<file path="config.mk">
export PLATFORM = ihp-sg13g2
export DESIGN_NAME = controlador_travessia
export DESIGN_NICKNAME = d
export VERILOG_FILES = /design/src/rtl/controlador_travessia.sv
export SDC_FILE = /design/constraint.sdc
export NUM_CORES = 1
export LEC_CHECK = 0
export ABC_AREA = 0
export BUFFER_PORTS_ARGS = -buffer_cell sg13g2_buf_2
export CAP_MARGIN = 20
export CELL_PAD_IN_SITES_DETAIL_PLACEMENT = 1
export CELL_PAD_IN_SITES_GLOBAL_PLACEMENT = 1
export CORE_MARGIN = 20
export CORE_UTILIZATION = 42
export DETAILED_ROUTE_END_ITERATION = 7
export PLACE_DENSITY_LB_ADDON = 0.1
export SLEW_MARGIN = 10
export SYNTH_ARGS = -nofsm -noshare
export SYNTH_HDL_FRONTEND = slang
export SYNTH_SLANG_ARGS = --single-unit
</file>
<file path="constraint.sdc">
create_clock -name i_clk -period 1.2 [get_ports i_clk]
set_input_delay 0 -clock i_clk [delete_from_list [all_inputs] [get_ports i_clk]]
set_output_delay 0 -clock i_clk [all_outputs]
set_load 0.005 [all_outputs]
</file>
<file path="src/rtl/controlador_travessia.sv">
// Phase scheduler for a two-road intersection with a shared pedestrian crossing.
// Day sequencing with pedestrian early cut and walk phase, plus night flashing.
module controlador_travessia #(
  parameter int T_VERDE    = 4,
  parameter int T_MIN      = 2,
  parameter int T_AMARELO  = 1,
  parameter int T_VERMELHO = 1,
  parameter int T_PED      = 3
) (
  input  logic i_clk,
  input  logic i_reset,
  input  logic i_modo,
  input  logic i_botao,
  output logic o_verdeA,
  output logic o_amareloA,
  output logic o_vermelhoA,
  output logic o_verdeB,
  output logic o_amareloB,
  output logic o_vermelhoB,
  output logic o_travessia,
  output logic o_ped_pendente
);

  typedef enum logic [3:0] {
    VERDE_A   = 4'd0,
    AMARELO_A = 4'd1,
    VERM_AB   = 4'd2,
    VERDE_B   = 4'd3,
    AMARELO_B = 4'd4,
    VERM_BA   = 4'd5,
    PED       = 4'd6,
    NOITE0    = 4'd7,
    NOITE1    = 4'd8
  } state_t;

  localparam logic [3:0] C_VERDE    = 4'(T_VERDE - 1);
  localparam logic [3:0] C_MIN      = 4'(T_MIN - 1);
  localparam logic [3:0] C_AMARELO  = 4'(T_AMARELO - 1);
  localparam logic [3:0] C_VERMELHO = 4'(T_VERMELHO - 1);
  localparam logic [3:0] C_PED      = 4'(T_PED - 1);

  state_t     r_state;
  state_t     w_next;
  logic [3:0] r_cnt;
  logic       r_proximo_b;
  logic       r_ped_pendente;

  logic w_corte;
  logic w_fim_verde;
  logic w_fim_amarelo;
  logic w_fim_vermelho;
  logic w_fim_ped;
  logic w_muda;
  logic w_aceita;
  logic w_entra_ped;

  // A pending request may cut the green only after the minimum green elapsed.
  assign w_corte        = r_ped_pendente && (r_cnt >= C_MIN);
  assign w_fim_verde    = (r_cnt == C_VERDE) || w_corte;
  assign w_fim_amarelo  = (r_cnt == C_AMARELO);
  assign w_fim_vermelho = (r_cnt == C_VERMELHO);
  assign w_fim_ped      = (r_cnt == C_PED);
  assign w_muda         = (w_next != r_state);
  assign w_entra_ped    = (w_next == PED) && (r_state != PED);

  always_comb begin
    w_aceita = 1'b0;
    case (r_state)
      VERDE_A, AMARELO_A, VERM_AB,
      VERDE_B, AMARELO_B, VERM_BA: w_aceita = 1'b1;
      default:                     w_aceita = 1'b0;
    endcase
  end

  always_comb begin
    w_next = VERDE_A;
    if (i_modo) begin
      case (r_state)
        NOITE0:  w_next = NOITE1;
        VERDE_A, AMARELO_A, VERM_AB, VERDE_B,
        AMARELO_B, VERM_BA, PED, NOITE1:
                 w_next = NOITE0;
        default: w_next = VERDE_A;
      endcase
    end else begin
      case (r_state)
        VERDE_A:   w_next = w_fim_verde ? AMARELO_A : VERDE_A;
        AMARELO_A: w_next = w_fim_amarelo ? VERM_AB : AMARELO_A;
        VERM_AB: begin
          if (w_fim_vermelho) w_next = r_ped_pendente ? PED : VERDE_B;
          else                w_next = VERM_AB;
        end
        VERDE_B:   w_next = w_fim_verde ? AMARELO_B : VERDE_B;
        AMARELO_B: w_next = w_fim_amarelo ? VERM_BA : AMARELO_B;
        VERM_BA: begin
          if (w_fim_vermelho) w_next = r_ped_pendente ? PED : VERDE_A;
          else                w_next = VERM_BA;
        end
        PED: begin
          if (w_fim_ped) w_next = r_proximo_b ? VERDE_B : VERDE_A;
          else           w_next = PED;
        end
        // Leaving night always passes through a full all-red before road A.
        NOITE0, NOITE1: w_next = VERM_BA;
        default:        w_next = VERDE_A;
      endcase
    end
  end

  always_ff @(posedge i_clk or negedge i_reset) begin
    if (!i_reset) begin
      r_state        <= VERDE_A;
      r_cnt          <= 4'd0;
      r_proximo_b    <= 1'b0;
      r_ped_pendente <= 1'b0;
    end else begin
      r_state <= w_next;

      if (w_muda || i_modo) r_cnt <= 4'd0;
      else                  r_cnt <= r_cnt + 4'd1;

      if (i_modo)                           r_proximo_b <= 1'b0;
      else if ((r_state == VERM_AB) && w_muda) r_proximo_b <= 1'b1;
      else if ((r_state == VERM_BA) && w_muda) r_proximo_b <= 1'b0;

      // Entering the walk clears the latch even if the button is still held.
      if (i_modo)                    r_ped_pendente <= 1'b0;
      else if (w_entra_ped)          r_ped_pendente <= 1'b0;
      else if (i_botao && w_aceita)  r_ped_pendente <= 1'b1;
    end
  end

  always_comb begin
    o_verdeA    = 1'b0;
    o_amareloA  = 1'b0;
    o_vermelhoA = 1'b0;
    o_verdeB    = 1'b0;
    o_amareloB  = 1'b0;
    o_vermelhoB = 1'b0;
    o_travessia = 1'b0;
    case (r_state)
      VERDE_A: begin
        o_verdeA    = 1'b1;
        o_vermelhoB = 1'b1;
      end
      AMARELO_A: begin
        o_amareloA  = 1'b1;
        o_vermelhoB = 1'b1;
      end
      VERDE_B: begin
        o_vermelhoA = 1'b1;
        o_verdeB    = 1'b1;
      end
      AMARELO_B: begin
        o_vermelhoA = 1'b1;
        o_amareloB  = 1'b1;
      end
      PED: begin
        o_vermelhoA = 1'b1;
        o_vermelhoB = 1'b1;
        o_travessia = 1'b1;
      end
      NOITE0: begin
        o_amareloA = 1'b1;
        o_amareloB = 1'b1;
      end
      NOITE1: begin
      end
      default: begin
        o_vermelhoA = 1'b1;
        o_vermelhoB = 1'b1;
      end
    endcase
  end

  assign o_ped_pendente = r_ped_pendente;

endmodule

</file>
<file path="ihp-sg13g2_excerpts/config.mk">
# From ihp-sg13g2/config.mk (excerpt)
# A value set with ?= is a default, which the design's own settings replace.
export DONT_USE_CELLS += \
sg13g2_lgcp_1 \
sg13g2_sighold \
sg13g2_slgcp_1 \
sg13g2_dfrbp_2
export MIN_ROUTING_LAYER    ?= Metal2
export MAX_ROUTING_LAYER    ?= Metal5
</file>
<file path="ihp-sg13g2_excerpts/tech.lef">
# From ihp-sg13g2/lef/sg13g2_tech.lef (excerpt)
LAYER Metal1
  TYPE ROUTING ;
  DIRECTION HORIZONTAL ;
  PITCH 0.42 ;
  WIDTH 0.16 ;
END Metal1
LAYER Metal2
  TYPE ROUTING ;
  DIRECTION VERTICAL ;
  PITCH 0.48 ;
  WIDTH 0.20 ;
END Metal2
LAYER Metal3
  TYPE ROUTING ;
  DIRECTION HORIZONTAL ;
  PITCH 0.42 ;
  WIDTH 0.20 ;
END Metal3
LAYER Metal4
  TYPE ROUTING ;
  DIRECTION VERTICAL ;
  PITCH 0.48 ;
  WIDTH 0.20 ;
END Metal4
LAYER Metal5
  TYPE ROUTING ;
  DIRECTION HORIZONTAL ;
  PITCH 0.42 ;
  WIDTH 0.20 ;
END Metal5
# From ihp-sg13g2/lef/sg13g2_stdcell.lef (excerpt)
SITE CoreSite
  CLASS CORE ;
  SIZE 0.48 BY 3.78 ;
END CoreSite
</file>
<file path="ihp-sg13g2_excerpts/setRC.tcl">
# From ihp-sg13g2/setRC.tcl (excerpt)
# kohm/um and pF/um, for estimates until the routed wires are extracted.
set_layer_rc -layer Metal2 -resistance 2.53519E-03 -capacitance 1.69121E-04
set_layer_rc -layer Metal3 -resistance 1.54329E-03 -capacitance 1.82832E-04
set_layer_rc -layer Metal4 -resistance 6.31424E-04 -capacitance 1.66454E-04
set_layer_rc -layer Metal5 -resistance 6.84051E-04 -capacitance 8.57431E-05
set_wire_rc -signal -resistance 2.07259E-03 -capacitance 1.73072E-04
set_wire_rc -clock -resistance 2.48603E-03 -capacitance 1.44812E-04
</file>
<file path="ihp-sg13g2_excerpts/cells.lib">
/* Parts of the Liberty data used for synthesis and timing (excerpt, values as in the source). It
   holds, for a selection of cell families, the type with the most instances after synthesis of the
   first run. It also covers part of the worst setup path after synthesis of the first run. Delay
   tables are given for some arcs of that path, cut to the rows and columns near its slews and
   loads. Where several tables fit an arc's edges, the slowest sets its delay; tables that set no
   delay on this path are left out. Other cells, attributes and tables are omitted. */
/* ihp-sg13g2/lib/sg13g2_stdcell_typ_1p20V_25C.lib */
library (sg13g2_stdcell_typ_1p20V_25C) {
  delay_model : table_lookup;
  capacitive_load_unit (1,pf);
  leakage_power_unit : "1pW";
  time_unit : "1ns";
  voltage_unit : "1V";
  input_threshold_pct_fall : 50;
  input_threshold_pct_rise : 50;
  nom_temperature : 25;
  nom_voltage : 1.2;
  output_threshold_pct_fall : 50;
  output_threshold_pct_rise : 50;
  slew_lower_threshold_pct_fall : 20;
  slew_lower_threshold_pct_rise : 20;
  slew_upper_threshold_pct_fall : 80;
  slew_upper_threshold_pct_rise : 80;
  operating_conditions (sg13g2_stdcell_typ_1p20V_25C) {
    process : 1;
    temperature : 25;
    voltage : 1.2;
  }
  lu_table_template (TIMING_DELAY_7x7ds1) {
    variable_1 : input_net_transition;
    variable_2 : total_output_net_capacitance;
  }
  cell (sg13g2_a21oi_1) {
    area : 9.072;
    cell_leakage_power : 114.477;
    pin (Y) {
      direction : "output";
      function : "!((A1*A2)+B1)";
      max_capacitance : 0.3;
      timing () {
        related_pin : "A1";
        timing_sense : negative_unate;
        timing_type : combinational;
        cell_rise (TIMING_DELAY_7x7ds1) {
          index_1 ("0.0186, 0.0966");
          index_2 ("0.001, 0.0234, 0.039");
          values ( \
            "0.0469102, 0.178703, 0.268736", \
            "0.0726478, 0.211162, 0.301619" \
          );
        }
      }
    }
    pin (A1) {
      direction : "input";
      capacitance : 0.00301392;
      rise_capacitance : 0.00298592;
      fall_capacitance : 0.00304192;
    }
    pin (A2) {
      direction : "input";
      capacitance : 0.00304949;
      rise_capacitance : 0.00309582;
      fall_capacitance : 0.00300316;
    }
    pin (B1) {
      direction : "input";
      capacitance : 0.00287829;
      rise_capacitance : 0.0029488;
      fall_capacitance : 0.00280779;
    }
  }
  cell (sg13g2_a221oi_1) {
    area : 14.5152;
    pin (Y) {
      direction : "output";
      function : "!((A1*A2)+(B1*B2)+C1)";
      max_capacitance : 0.3;
      timing () {
        related_pin : "B1";
        timing_sense : negative_unate;
        timing_type : combinational;
        when : "(A1 * !A2 * B2 * !C1)";
        cell_rise (TIMING_DELAY_7x7ds1) {
          index_1 ("0.0186, 0.0966");
          index_2 ("0.001, 0.0234");
          values ( \
            "0.0954356, 0.296232", \
            "0.122105, 0.32595" \
          );
        }
      }
    }
    pin (A1) {
      direction : "input";
      capacitance : 0.00296655;
      rise_capacitance : 0.00294125;
      fall_capacitance : 0.00299185;
    }
    pin (A2) {
      direction : "input";
      capacitance : 0.00300247;
      rise_capacitance : 0.00305076;
      fall_capacitance : 0.00295419;
    }
    pin (B1) {
      direction : "input";
      capacitance : 0.00292453;
      rise_capacitance : 0.00291621;
      fall_capacitance : 0.00293285;
    }
    pin (B2) {
      direction : "input";
      capacitance : 0.00302059;
      rise_capacitance : 0.00308525;
      fall_capacitance : 0.00295594;
    }
    pin (C1) {
      direction : "input";
      capacitance : 0.0028559;
      rise_capacitance : 0.00293337;
      fall_capacitance : 0.00277843;
    }
  }
  cell (sg13g2_dfrbpq_1) {
    area : 48.9888;
    cell_leakage_power : 510.516;
    pin (Q) {
      direction : "output";
      function : "IQ";
      max_capacitance : 0.3;
      timing () {
        related_pin : "CLK";
        timing_sense : non_unate;
        timing_type : rising_edge;
        cell_rise (TIMING_DELAY_7x7ds1) {
          index_1 ("0.0186, 0.0966");
          index_2 ("0.001, 0.0234, 0.039");
          values ( \
            "0.156312, 0.221556, 0.264872", \
            "0.193883, 0.259702, 0.303134" \
          );
        }
      }
    }
    pin (CLK) {
      direction : "input";
      capacitance : 0.00276968;
      rise_capacitance : 0.00296935;
      fall_capacitance : 0.00253673;
    }
    pin (D) {
      direction : "input";
      capacitance : 0.00141962;
      rise_capacitance : 0.00140953;
      fall_capacitance : 0.00142972;
    }
    pin (RESET_B) {
      direction : "input";
      capacitance : 0.00508666;
      rise_capacitance : 0.00509659;
      fall_capacitance : 0.00507838;
    }
    ff (IQ,IQN) {
      clear : "RESET_B'";
      clocked_on : "CLK";
      next_state : "D";
    }
  }
  cell (sg13g2_mux2_1) {
    area : 18.144;
    pin (X) {
      direction : "output";
      function : "(!S*A0)+(S*A1)";
      max_capacitance : 0.3;
      timing () {
        related_pin : "S";
        timing_sense : negative_unate;
        timing_type : combinational;
        when : "(A0 * !A1)";
        cell_fall (TIMING_DELAY_7x7ds1) {
          index_1 ("0.0186, 0.0966, 0.174, 0.3294");
          index_2 ("0.001, 0.0234");
          values ( \
            "0.138607, 0.204684", \
            "0.171992, 0.237997", \
            "0.193266, 0.259153", \
            "0.223782, 0.289763" \
          );
        }
      }
    }
    pin (A0) {
      direction : "input";
      capacitance : 0.00278055;
      rise_capacitance : 0.00282301;
      fall_capacitance : 0.00273808;
    }
    pin (A1) {
      direction : "input";
      capacitance : 0.00288461;
      rise_capacitance : 0.0029269;
      fall_capacitance : 0.00284232;
    }
    pin (S) {
      direction : "input";
      capacitance : 0.00505031;
      rise_capacitance : 0.00509659;
      fall_capacitance : 0.00500403;
    }
  }
  cell (sg13g2_nand2_1) {
    area : 7.2576;
    cell_leakage_power : 81.2456;
    pin (Y) {
      direction : "output";
      function : "!(A*B)";
      max_capacitance : 0.3;
    }
    pin (A) {
      direction : "input";
      capacitance : 0.00288593;
      rise_capacitance : 0.00292764;
      fall_capacitance : 0.00284422;
    }
    pin (B) {
      direction : "input";
      capacitance : 0.00297812;
      rise_capacitance : 0.00309603;
      fall_capacitance : 0.0028602;
    }
  }
  cell (sg13g2_nand4_1) {
    area : 10.8864;
    pin (Y) {
      direction : "output";
      function : "!(A*B*C*D)";
      max_capacitance : 0.3;
      timing () {
        related_pin : "D";
        timing_sense : negative_unate;
        timing_type : combinational;
        cell_fall (TIMING_DELAY_7x7ds1) {
          index_1 ("0.0186, 0.0966");
          index_2 ("0.001, 0.0234, 0.039");
          values ( \
            "0.0829563, 0.26089, 0.383439", \
            "0.108794, 0.289985, 0.412895" \
          );
        }
      }
    }
    pin (A) {
      direction : "input";
      capacitance : 0.00287103;
      rise_capacitance : 0.00290247;
      fall_capacitance : 0.00283958;
    }
    pin (B) {
      direction : "input";
      capacitance : 0.00301034;
      rise_capacitance : 0.00310698;
      fall_capacitance : 0.00291369;
    }
    pin (C) {
      direction : "input";
      capacitance : 0.00302907;
      rise_capacitance : 0.00313842;
      fall_capacitance : 0.00291972;
    }
    pin (D) {
      direction : "input";
      capacitance : 0.00299934;
      rise_capacitance : 0.00312127;
      fall_capacitance : 0.00287742;
    }
  }
  cell (sg13g2_nor3_1) {
    area : 9.072;
    cell_leakage_power : 95.0841;
    pin (Y) {
      direction : "output";
      function : "!(A+B+C)";
      max_capacitance : 0.3;
    }
    pin (A) {
      direction : "input";
      capacitance : 0.00301098;
      rise_capacitance : 0.00297013;
      fall_capacitance : 0.00305182;
    }
    pin (B) {
      direction : "input";
      capacitance : 0.00302226;
      rise_capacitance : 0.00301265;
      fall_capacitance : 0.00303188;
    }
    pin (C) {
      direction : "input";
      capacitance : 0.00289876;
      rise_capacitance : 0.00297618;
      fall_capacitance : 0.00282134;
    }
  }
  cell (sg13g2_o21ai_1) {
    area : 9.072;
    cell_leakage_power : 126.64;
    pin (Y) {
      direction : "output";
      function : "!((A1+A2)*B1)";
      max_capacitance : 0.3;
    }
    pin (A1) {
      direction : "input";
      capacitance : 0.00337155;
      rise_capacitance : 0.00346418;
      fall_capacitance : 0.00327892;
    }
    pin (A2) {
      direction : "input";
      capacitance : 0.0033406;
      rise_capacitance : 0.00352754;
      fall_capacitance : 0.00315366;
    }
    pin (B1) {
      direction : "input";
      capacitance : 0.00320963;
      rise_capacitance : 0.00329962;
      fall_capacitance : 0.00311964;
    }
  }
  cell (sg13g2_or3_1) {
    area : 12.7008;
    pin (X) {
      direction : "output";
      function : "(A+B+C)";
      max_capacitance : 0.3;
      timing () {
        related_pin : "C";
        timing_sense : positive_unate;
        timing_type : combinational;
        cell_rise (TIMING_DELAY_7x7ds1) {
          index_1 ("0.0186, 0.0966, 0.174");
          index_2 ("0.001, 0.0234");
          values ( \
            "0.0563994, 0.122522", \
            "0.0926472, 0.159668", \
            "0.11542, 0.183625" \
          );
        }
      }
    }
    pin (A) {
      direction : "input";
      capacitance : 0.00259423;
      rise_capacitance : 0.00260481;
      fall_capacitance : 0.00258366;
    }
    pin (B) {
      direction : "input";
      capacitance : 0.00252763;
      rise_capacitance : 0.00256438;
      fall_capacitance : 0.00249088;
    }
    pin (C) {
      direction : "input";
      capacitance : 0.00240308;
      rise_capacitance : 0.00249939;
      fall_capacitance : 0.00230678;
    }
  }
  cell (sg13g2_or4_1) {
    area : 14.5152;
    pin (X) {
      direction : "output";
      function : "(A+B+C+D)";
      max_capacitance : 0.3;
      timing () {
        related_pin : "B";
        timing_sense : positive_unate;
        timing_type : combinational;
        cell_rise (TIMING_DELAY_7x7ds1) {
          index_1 ("0.0186, 0.0966, 0.174");
          index_2 ("0.001, 0.0234");
          values ( \
            "0.0667696, 0.135036", \
            "0.108124, 0.176745", \
            "0.13646, 0.206272" \
          );
        }
      }
    }
    pin (A) {
      direction : "input";
      capacitance : 0.00258785;
      rise_capacitance : 0.00260102;
      fall_capacitance : 0.00257468;
    }
    pin (B) {
      direction : "input";
      capacitance : 0.00249715;
      rise_capacitance : 0.00253225;
      fall_capacitance : 0.00246206;
    }
    pin (C) {
      direction : "input";
      capacitance : 0.00246439;
      rise_capacitance : 0.00251537;
      fall_capacitance : 0.00241342;
    }
    pin (D) {
      direction : "input";
      capacitance : 0.00238229;
      rise_capacitance : 0.00248657;
      fall_capacitance : 0.00227801;
    }
  }
}
</file>
==> The excerpt's cells in the synthesized netlist of the first run <==
{ "synth_cell_usage": {"columns": ["cell", "n", "total_area_um2"], "rows": [
  ["a21oi_1", 18, 163.3],
  ["o21ai_1", 15, 136.1],
  ["nand2_1", 11, 79.8],
  ["dfrbpq_1", 10, 489.9],
  ["nor3_1", 9, 81.6],
  ["nand4_1", 8, 87.1],
  ["a221oi_1", 4, 58.1],
  ["or4_1", 3, 43.5],
  ["mux2_1", 2, 36.3],
  ["or3_1", 1, 12.7],
  ["types not in the excerpt (22)", 73, 794.6],
  ["total", 154, 1983.0]
]} }

==> Cell delays on the worst setup path before layout of the first run <==
Ideal clock, no wire load.
{ "synth_launch": {"kind": "reg2reg", "launch_clk_at_ns": 0.0000} }
{ "synth_path_arcs": {"columns": ["cell", "arc", "edges", "input_transition_ns", "load_pF", "arc_delay_ns", "out_arrival_ns"], "rows": [
  ["dfrbpq_1", "CLK -> Q", "rise -> rise", 0.0000, 0.0283, 0.2260, 0.2260],
  ["or4_1", "B -> X", "rise -> rise", 0.1227, 0.0142, 0.1582, 0.3843],
  ["or3_1", "C -> X", "rise -> rise", 0.0707, 0.0057, 0.0945, 0.4788],
  ["nand4_1", "D -> Y", "rise -> fall", 0.0368, 0.0029, 0.1044, 0.5832],
  ["a221oi_1", "B1 -> Y", "fall -> rise", 0.0729, 0.0082, 0.1792, 0.7624],
  ["mux2_1", "S -> X", "rise -> fall", 0.1719, 0.0122, 0.2255, 0.9879],
  ["a21oi_1", "A1 -> Y", "fall -> rise", 0.0613, 0.0014, 0.0635, 1.0514]
]} }
{ "synth_path_end": {"arrival_ns": 1.0514, "t_required_ns": 1.0741, "slack_ns": 0.0227} }

==> results.py, run 1 <==
metrics = {
    "floorplanning": {
        "die-area_um2": 11800,
        "core_um2": 4380,
        "fp-row-count": 17,
        "ios": 12,
        "fp.dieW_um": 109,
        "die_h_um": 109,
        "initial_core_util_pct": 45.3,
        "taps": 0,
    },
    "timing": {
        "period_share_pct": 110,
        "drv_fanout": 0,
        "setup_slack_ns": -0.121,
        "slew_viol_final": 0,
        "rsz0062_at_grt": "yes",
        "fin_skew_ns": 0.00276,
        "max_freq_ghz": 0.757,
        "tns_ns": -0.796,
        "hold_viol_final": 0,
        "period_needed_ns": 1.32,
        "finalSetupViolCount": 8,
        "slew_headroom_pct": 91.0,
        "worst_slew_pin_slew_ns": 0.225,
        "whs_ns": 0.0262,
    },
    "layout": {
        "final_common_cell": "buf_1",
        "multi_input_area_um2": 1330,
        "fill_cells": 351,
        "layout-drive-gt1-share_pct": 24.2,
        "area_delta_synth_final_pct": 33.0,
        "final_nets": 233,
        "design_area_um2": 2640,
        "layout_common_cells": "buf_1 (53), buf_2 (23), o21ai_1 (15)",
        "regArea_um2": 503,
        "antennaDiodeCount": 0,
    },
    "clock_network": {
        "clk_path_buf_depth": 2,
        "numCtsBuffers": 3,
        "cts_tree": "built",
        "root_buffer": "buf_2",
        "cts.sinks": 10,
        "path_clk_slew_ns": 0.06,
        "insertion_delay_ns": 0.16,
        "ctsHtreeMaxLevel": 1,
    },
    "synth": {
        "synth_cell_types": 32,
        "synthesis.area_um2": 1980,
        "avgSynthCellArea_um2": 12.9,
        "syn_inst": 154,
        "synth_nets": 158,
        "yosys_warnings": 1,
        "ys_ff_latch": 10,
        "ys_seq_area_share_pct": 24.7,
    },
    "detailed_routing": {
        "wl_um": 6040,
        "viasPerCell": 6.38,
        "drtAntennaViolNets": 0,
        "first_pass_iters": 4,
        "avgRoutedWirePerCell_um": 26.6,
        "drcViolationCount": 0,
        "routed-via-count": 1449,
        "drt_iter0_markers": 145,
    },
    "placed_design": {
        "dp.final_hpwl_um": 4890,
        "gp_congestion": 0.490,
        "pre_cts_ws_ns": -0.108,
        "dpl_cell_area_um2": 2380,
        "portBuffers": 11,
    },
    "global_route": {
        "grt_max_degree": 9,
        "grt_pass1_wl_um": 9400,
        "antenna_found_initial": 0,
        "overflow": 0,
        "grt_pass1_vias": 1413,
        "grtUsageTotal_pct": 7.02,
    },
    "run_status": {
        "status": "finished with violations",
        "violations": "setup timing",
    },
    "power_and_ir_drop": {
        "finalPower_mw": 2.80,
        "p_leak_nw": 95.0,
        "irDropWorstVdd_mv": 7.42,
        "power_density_nw_per_um2": 1060,
    },
    "worst_setup_path": {
        "reg2reg_depth": 6,
        "cp.required_ns": 1.23,
        "r2r_setup_slack_ns": -0.12,
        "crit_chain": "or4_1 > nand2b_2 > nand4_1 > a221oi_1 > mux2_2 > a21oi_1",
        "startpoint_type": "register",
        "crit_path_top_delay_cell": "or4_1",
        "worst_r2r_endpoint": "r_cnt[2]",
        "critPathMaxStageDelay_ns": 0.28,
        "reg2reg_from": "r_cnt[0]",
        "critPathMaxFanout": 4,
        "crit_type": "register to register",
        "critPathCaptureType": "register",
        "crit_arrival_ns": 1.35,
    },
    "worst_hold_path": {
        "hold_class": "input pin to async pin",
    },
    "flow_run": {
        "maxCapViolCount": 0,
    },
}
==> layer usage <==
| layer | routed length (um) | track usage [%] |
|---|---|---|
| Metal4 | 400 | 0.644 |
| Metal5 | 0 | 0 |
| Metal2 | 3390 | 20.3 |
| Metal3 | 2250 | 8.78 |
==> power breakdown <==
group | total, mW | internal, mW | switching, mW
combinational | 2.01 | 0.936 | 1.07
clock | 0.116 | 0.0497 | 0.0667
sequential | 0.678 | 0.594 | 0.0843
total | 2.80 | 1.58 | 1.22
==> registers in the layout, indices dropped and copies added (netlist names) <==
signal,count
o_ped_pendente,1
r_proximo_b,1
r_cnt,4
r_state,4
==> what timing repair did <==
action,4_1_cts,5_1_grt
setup buffers,11,3
hold buffers,0,0
pin swaps,9,7
setup endpoints to repair,6,9
resized for setup,17,10
==> through the flow <==
| stage | util (%) | std cells |
|---|---|---|
| 4_1_cts | 58.1 | 224 |
| 6_report | 60.2 | 227 |
| 2_1_floorplan | - | 154 |
| 3_5_place_dp | 54.3 | 211 |
| 5_1_grt | 60.2 | 227 |
| 3_3_place_gp | 54.3 | 211 |
==> Yosys cell counts, drive strengths merged <==
cell type	n	area share, %
xor2	2	1.5
nand2b	7	4.0
nand2	11	4.0
a21oi	18	8.2
and3	1	0.64
nand4	8	4.4
or4	3	2.2
nand3b	1	0.64
nor4	3	2.2
a21o	5	3.2
buf	10	8.2
xnor2	1	0.73
a22oi	3	1.6
or2	4	1.8
or3	2	1.4
nand3	3	1.4
dfrbpq	10	25
mux2	2	1.8
and2	7	3.2
nor3	10	4.9
a221oi	4	2.9
nor2b	7	3.2
o21ai	15	6.9
and4	1	0.73
nor2	9	3.5
inv	7	1.9
==> final cells by class <==
type                    count  share of cell area (%)
repair buffers             80                    27.9
flip-flops and latches     10                    19.1
clock buffers               3                    1.03
multi-input cells         127                    50.6
inverters                   7                    1.51
==> worst max path at each step <==
stage / start / end / slack [ns] / depth (start not counted)
after global routing: r_cnt[0] / r_proximo_b / -0.20 / 8
after CTS: r_cnt[0] / r_cnt[2] / -0.09 / 6
after global placement: r_cnt[3] / r_cnt[1] / -0.09 / 6
after floorplan: r_cnt[2] / r_cnt[1] / 0.02 / 6
after detailed placement: r_cnt[3] / r_cnt[3] / -0.11 / 6
final: r_cnt[0] / r_cnt[2] / -0.12 / 6
==> cells by family (layout without fill, tap and decap cells) <==
kind of cell	Yosys count	after routing	share of synthesized area [%]
and+or+nand+nor	77	77	38.2
AOI/OAI and AO/OA	45	45	22.9
xor gates and xnor gates	3	3	2.20
DFF	10	10	24.7
buffers and inverters	17	90	10.2
muxes	2	2	1.83
==> worst max-delay path: cells and delay by family, from the launching register on <==
family | cells | cell delay (ns)
AO/OA/AOI/OAI | 2 | 0.28
multiplexers | 1 | 0.26
flip-flops | 1 | 0.20
AND/OR/NAND/NOR | 3 | 0.46
(Power assumes the default switching activity.)
==> inputs of run 2 (changes only) <==
- CORE_UTILIZATION: 42 -> 30
==> results.py, run 2 (synthesis gave the netlist of run 1 again) <==
metrics = {
    "timing": {
        "rsz0062_at_grt": "yes",
        "setup_slack_ns": -0.168,
        "finalSetupViolCount": 8,
        "period_needed_ns": 1.37,
        "worst_slew_pin_slew_ns": 0.258,
        "tns_ns": -0.822,
        "hold_viol_final": 0,
        "period_share_pct": 114,
        "fin_skew_ns": 0.00153,
        "slew_viol_final": 0,
        "drv_fanout": 0,
        "slew_headroom_pct": 89.7,
        "max_freq_ghz": 0.731,
    },
    "detailed_routing": {
        "routed-via-count": 1394,
        "wl_metal3_um": 2320,
        "avgRoutedWirePerCell_um": 28.6,
        "drcViolationCount": 0,
        "wl_metal4_um": 257,
        "viasPerCell": 6.28,
        "first_pass_iters": 4,
        "drtAntennaViolNets": 0,
        "wl_metal2_um": 3740,
        "wl_um": 6340,
        "drt_iter0_markers": 61,
    },
    "floorplanning": {
        "core_um2": 6130,
        "die-area_um2": 14700,
        "ios": 12,
        "taps": 0,
        "die_h_um": 121,
        "fp.dieW_um": 121,
        "fp-row-count": 20,
        "initial_core_util_pct": 32.3,
    },
    "placed_design": {
        "portBuffers": 11,
        "gp_congestion": 0.453,
        "dpl_cell_area_um2": 2390,
        "dp.final_hpwl_um": 5060,
    },
    "worst_hold_path": {
        "hold_class": "input pin to async pin",
    },
    "worst_setup_path": {
        "startpoint_type": "register",
        "critPathCaptureType": "register",
        "cp.required_ns": 1.24,
        "crit_arrival_ns": 1.41,
        "reg2reg_from": "r_cnt[3]",
        "setup.worst_path.start": "r_cnt[3]",
        "crit_type": "register to register",
        "critPathMaxFanout": 4,
    },
    "clock_network": {
        "ctsHtreeMaxLevel": 1,
        "root_buffer": "buf_4",
        "path_clk_slew_ns": 0.04,
        "cts_tree": "built",
        "clk_path_buf_depth": 2,
        "numCtsBuffers": 3,
        "cts.sinks": 10,
        "ctsHoldBuffers": 0,
        "insertion_delay_ns": 0.17,
    },
    "layout": {
        "final_common_cell": "buf_1",
        "largestRegisters": "r_cnt x4, r_state x4",
        "layout-drive-gt1-share_pct": 25.7,
        "fill_cells": 478,
        "final_core_utilization_pct": 42.7,
        "design_area_um2": 2620,
        "multi_input_area_um2": 1340,
        "regArea_um2": 504,
        "layout_common_cells": "buf_1 (47), buf_2 (21), o21ai_1 (15)",
        "final_nets": 228,
        "antennaDiodeCount": 0,
        "area_delta_synth_final_pct": 32.0,
    },
    "power_and_ir_drop": {
        "p_leak_nw": 210,
        "finalPower_mw": 2.84,
        "power_density_nw_per_um2": 1080,
        "irDropWorstVdd_mv": 4.87,
    },
    "flow_run": {
        "maxCapViolCount": 0,
    },
    "run_status": {
        "status": "finished with violations",
        "violations": "setup timing",
    },
    "global_route": {
        "grt_pass1_wl_um": 9720,
        "grt_max_degree": 9,
        "antenna_found_initial": 0,
        "grtUsageTotal_pct": 5.95,
        "grt_pass1_vias": 1411,
        "overflow": 0,
    },
}
[run 2: cell types whose count changed in the layout (fill, tap and decap cells not counted), moves of 2 or more]
| cell | delta |
|---|---|
| buf_1 | -6 |
| buf_2 | -2 |
| buf_4 | +2 |
| buf_8 | +2 |
| nand2_1 | +2 |
| nand2_2 | -2 |
[run 2: layer usage]
| metal | share of wire, % | GRT usage, % |
|---|---|---|
| Metal2 | 59 | 17.1 |
| Metal3 | 37 | 7.78 |
| Metal4 | 4.1 | 0.0984 |
| Metal5 | 0.24 | 0 |
[run 2: timing repair]
action,CTS,global route
cloned,0,0
setup endpoints to repair,9,9
setup buffers,14,2
pin swaps,13,8
gates resized for setup,17,7
[run 2: cell type report]
cell class / count / area share (%)
sequential: 10 / 19.3
inverter: 7 / 1.52
multi-input combinational: 127 / 51.3
timing repair buffer: 75 / 26.3
clock buffer: 3 / 1.66
[run 2: per-stage QoR]
step | hold WS (ns) | std cells | worst slack [ns]
finish | 0.00655 | 222 | -0.168
global route | 0.0000235 | 222 | -0.204
CTS | 0.00480 | 223 | -0.0907
detailed placement | 0.179 | 209 | -0.198
global placement | 0.178 | 209 | -0.133
floorplan | 0.0587 | 154 | 0.0227
[run 2: worst paths after layout]
kind                       slack, ns  cells after the start             end
max in group asynchronous       0.88                      2      r_state[0]
setup / recovery               -0.17                      6        r_cnt[0]
min in group i_clk              0.04                      2  o_ped_pendente
hold reg to reg                 0.47                      3     r_proximo_b
setup reg to reg               -0.17                      6        r_cnt[0]
hold / removal                 0.007                      1  o_ped_pendente
[run 2: power by group]
| part | internal (mW) | switching (mW) |
|---|---|---|
| logic | 0.913 | 1.05 |
| clock network | 0.0918 | 0.0749 |
| registers | 0.600 | 0.110 |
| total | 1.60 | 1.23 |
[run 2: worst max-delay path, cell delays in order (launching register included)]
cell and delay (ns):
dfrbpq_2 0.20, or4_1 0.28, nand2b_2 0.06, nand4_1 0.11
a221oi_1 0.25, mux2_2 0.28, a21oi_1 0.07
==> inputs of run 3 (changes only) <==
- SETUP_SLACK_MARGIN: unset -> 0.02
==> results.py, run 3 (synthesis gave the netlist of run 1 again) <==
metrics = {
    "layout": {
        "area_delta_synth_final_pct": 32.1,
        "layout-drive-gt1-share_pct": 22.7,
        "design_area_um2": 2620,
        "antennaDiodeCount": 0,
        "layout.cells.non_filler": 225,
        "final_nets": 231,
        "largestRegisters": "r_cnt x4, r_state x4",
        "final_common_cell": "buf_1",
        "final_core_utilization_pct": 42.7,
        "layout_common_cells": "buf_1 (51), buf_2 (20), a21oi_1 (16)",
    },
    "worst_setup_path": {
        "crit_cells": 7,
        "crit_path_top_delay_cell": "mux2_2",
        "critPathBufInv": 1,
        "crit_arrival_ns": 1.39,
        "critPathMaxFanout": 4,
        "crit_chain": "buf_1 > or4_1 > or3_1 > nand4_1 > a221oi_1 > mux2_2 > a21oi_1",
        "critPathMaxStageDelay_ns": 0.26,
        "crit_type": "register to register",
        "crit_family": "simple AND/OR/NAND/NOR gates",
        "startpoint_type": "register",
        "cp.required_ns": 1.25,
        "critPathCaptureType": "register",
        "reg2reg_depth": 7,
    },
    "detailed_routing": {
        "drt_iter0_markers": 90,
        "routed-via-count": 1435,
        "first_pass_iters": 4,
        "drcViolationCount": 0,
        "wl_metal4_um": 310,
        "avgRoutedWirePerCell_um": 27.9,
        "wl_metal2_um": 3630,
        "wl_um": 6280,
        "wl_metal3_um": 2340,
        "drtAntennaViolNets": 0,
        "viasPerCell": 6.38,
    },
    "floorplanning": {
        "fp.dieW_um": 121,
        "die-area_um2": 14700,
        "die_h_um": 121,
        "core_um2": 6130,
        "initial_core_util_pct": 32.3,
        "ios": 12,
        "fp-row-count": 20,
        "taps": 0,
    },
    "timing": {
        "finalSetupViolCount": 8,
        "tns_ns": -0.857,
        "slew_headroom_pct": 90.0,
        "hold_viol_final": 0,
        "drv_fanout": 0,
        "slew_viol_final": 0,
        "max_freq_ghz": 0.746,
        "rsz0062_at_grt": "yes",
        "worst_slew_pin_slew_ns": 0.251,
        "period_needed_ns": 1.34,
        "setup_slack_ns": -0.140,
        "whs_ns": 0.0257,
        "period_share_pct": 112,
        "fin_skew_ns": 0.00138,
    },
    "power_and_ir_drop": {
        "power.share.combinational_pct": 68.8,
        "power_density_nw_per_um2": 1070,
        "finalPower_mw": 2.82,
        "p_int_mw": 1.60,
        "irDropWorstVdd_mv": 5.03,
        "sequentialPowerShare_pct": 25.2,
        "swShare_pct": 43.3,
        "p_clk_share_pct": 6.0,
        "power.switching_mw": 1.22,
        "p_leak_nw": 208,
    },
    "worst_hold_path": {
        "hold_path_depth": 2,
        "hold_class": "input pin to register",
    },
    "clock_network": {
        "cts_tree": "built",
        "path_clk_slew_ns": 0.04,
        "insertion_delay_ns": 0.17,
        "cts.sinks": 10,
        "ctsHtreeMaxLevel": 1,
        "root_buffer": "buf_4",
        "numCtsBuffers": 3,
        "clk_path_buf_depth": 2,
    },
    "global_route": {
        "grt_pass1_vias": 1391,
        "grt_max_degree": 9,
        "overflow": 0,
        "antenna_found_initial": 0,
        "grtUsageTotal_pct": 5.89,
        "grt_pass1_wl_um": 9600,
    },
    "run_status": {
        "violations": "setup timing",
        "status": "finished with violations",
    },
    "placed_design": {
        "portBuffers": 11,
        "place_inst": 209,
        "dp.final_hpwl_um": 5060,
        "dpl_cell_area_um2": 2390,
        "gp_congestion": 0.453,
        "pre_cts_ws_ns": -0.198,
    },
    "flow_run": {
        "maxCapViolCount": 0,
    },
}
[run 3: cell types whose count changed in the layout (fill, tap and decap cells not counted), sizes merged]
| cell | change |
|---|---|
| dlygate4sd3 | +1 |
| buf | +2 |
[run 3: power by group through the flow]
stage / Clock [mW] / Sequential (mW) / Combinational [mW]
4_1_cts: 0.170 / 0.707 / 1.89
5_1_grt: 0.182 / 0.723 / 2.11
6_report: 0.169 / 0.709 / 1.94
2_1_floorplan: 0 / 0.624 / 1.14
3_5_place_dp: 0 / 0.691 / 1.72
3_3_place_gp: 0 / 0.693 / 1.68
[run 3: worst reg2reg max path, stage delays in order, from the launching register on]
cell and delay [ns]:
dfrbpq_2 0.20, buf_1 0.08, or4_1 0.13, or3_1 0.12, nand4_1 0.14, a221oi_1 0.22, mux2_2 0.26, a21oi_1 0.07
[run 3: area by class of cell]
class / instances / area, um2
clock buffer: 3 / 43.5
inverter: 7 / 38.1
timing repair buffer: 78 / 709
fill: 479 / 3510
multi-input combinational: 127 / 1320
sequential: 10 / 504
[run 3: repair_timing]
| action | 4_1_cts | 5_1_grt |
|---|---|---|
| endpoints found under the setup margin | 9 | 9 |
| hold buffers | 0 | 1 |
| setup buffers | 12 | 2 |
| pin swaps | 15 | 5 |
| gates resized for setup | 17 | 2 |
| hold endpoints to repair | 0 | 1 |
[run 3: final timing paths]
check / end / slack, ns / start
worst max register to register: r_cnt[1] / -0.14 / r_cnt[3]
max in group asynchronous: r_state[1] / 0.52 / i_reset
worst min register to register: r_cnt[0] / 0.45 / r_cnt[0]
worst max-delay path: r_cnt[1] / -0.14 / r_cnt[3]
min in group asynchronous: o_ped_pendente / 0.37 / i_reset
worst min-delay path: o_ped_pendente / 0.03 / i_modo
[run 3: metal layers]
metal / part of all wire [%] / global-route usage, %
Metal4: 4.9 / 0.0328
Metal5: 0.016 / 0
Metal2: 58 / 17.0
Metal3: 37 / 7.73
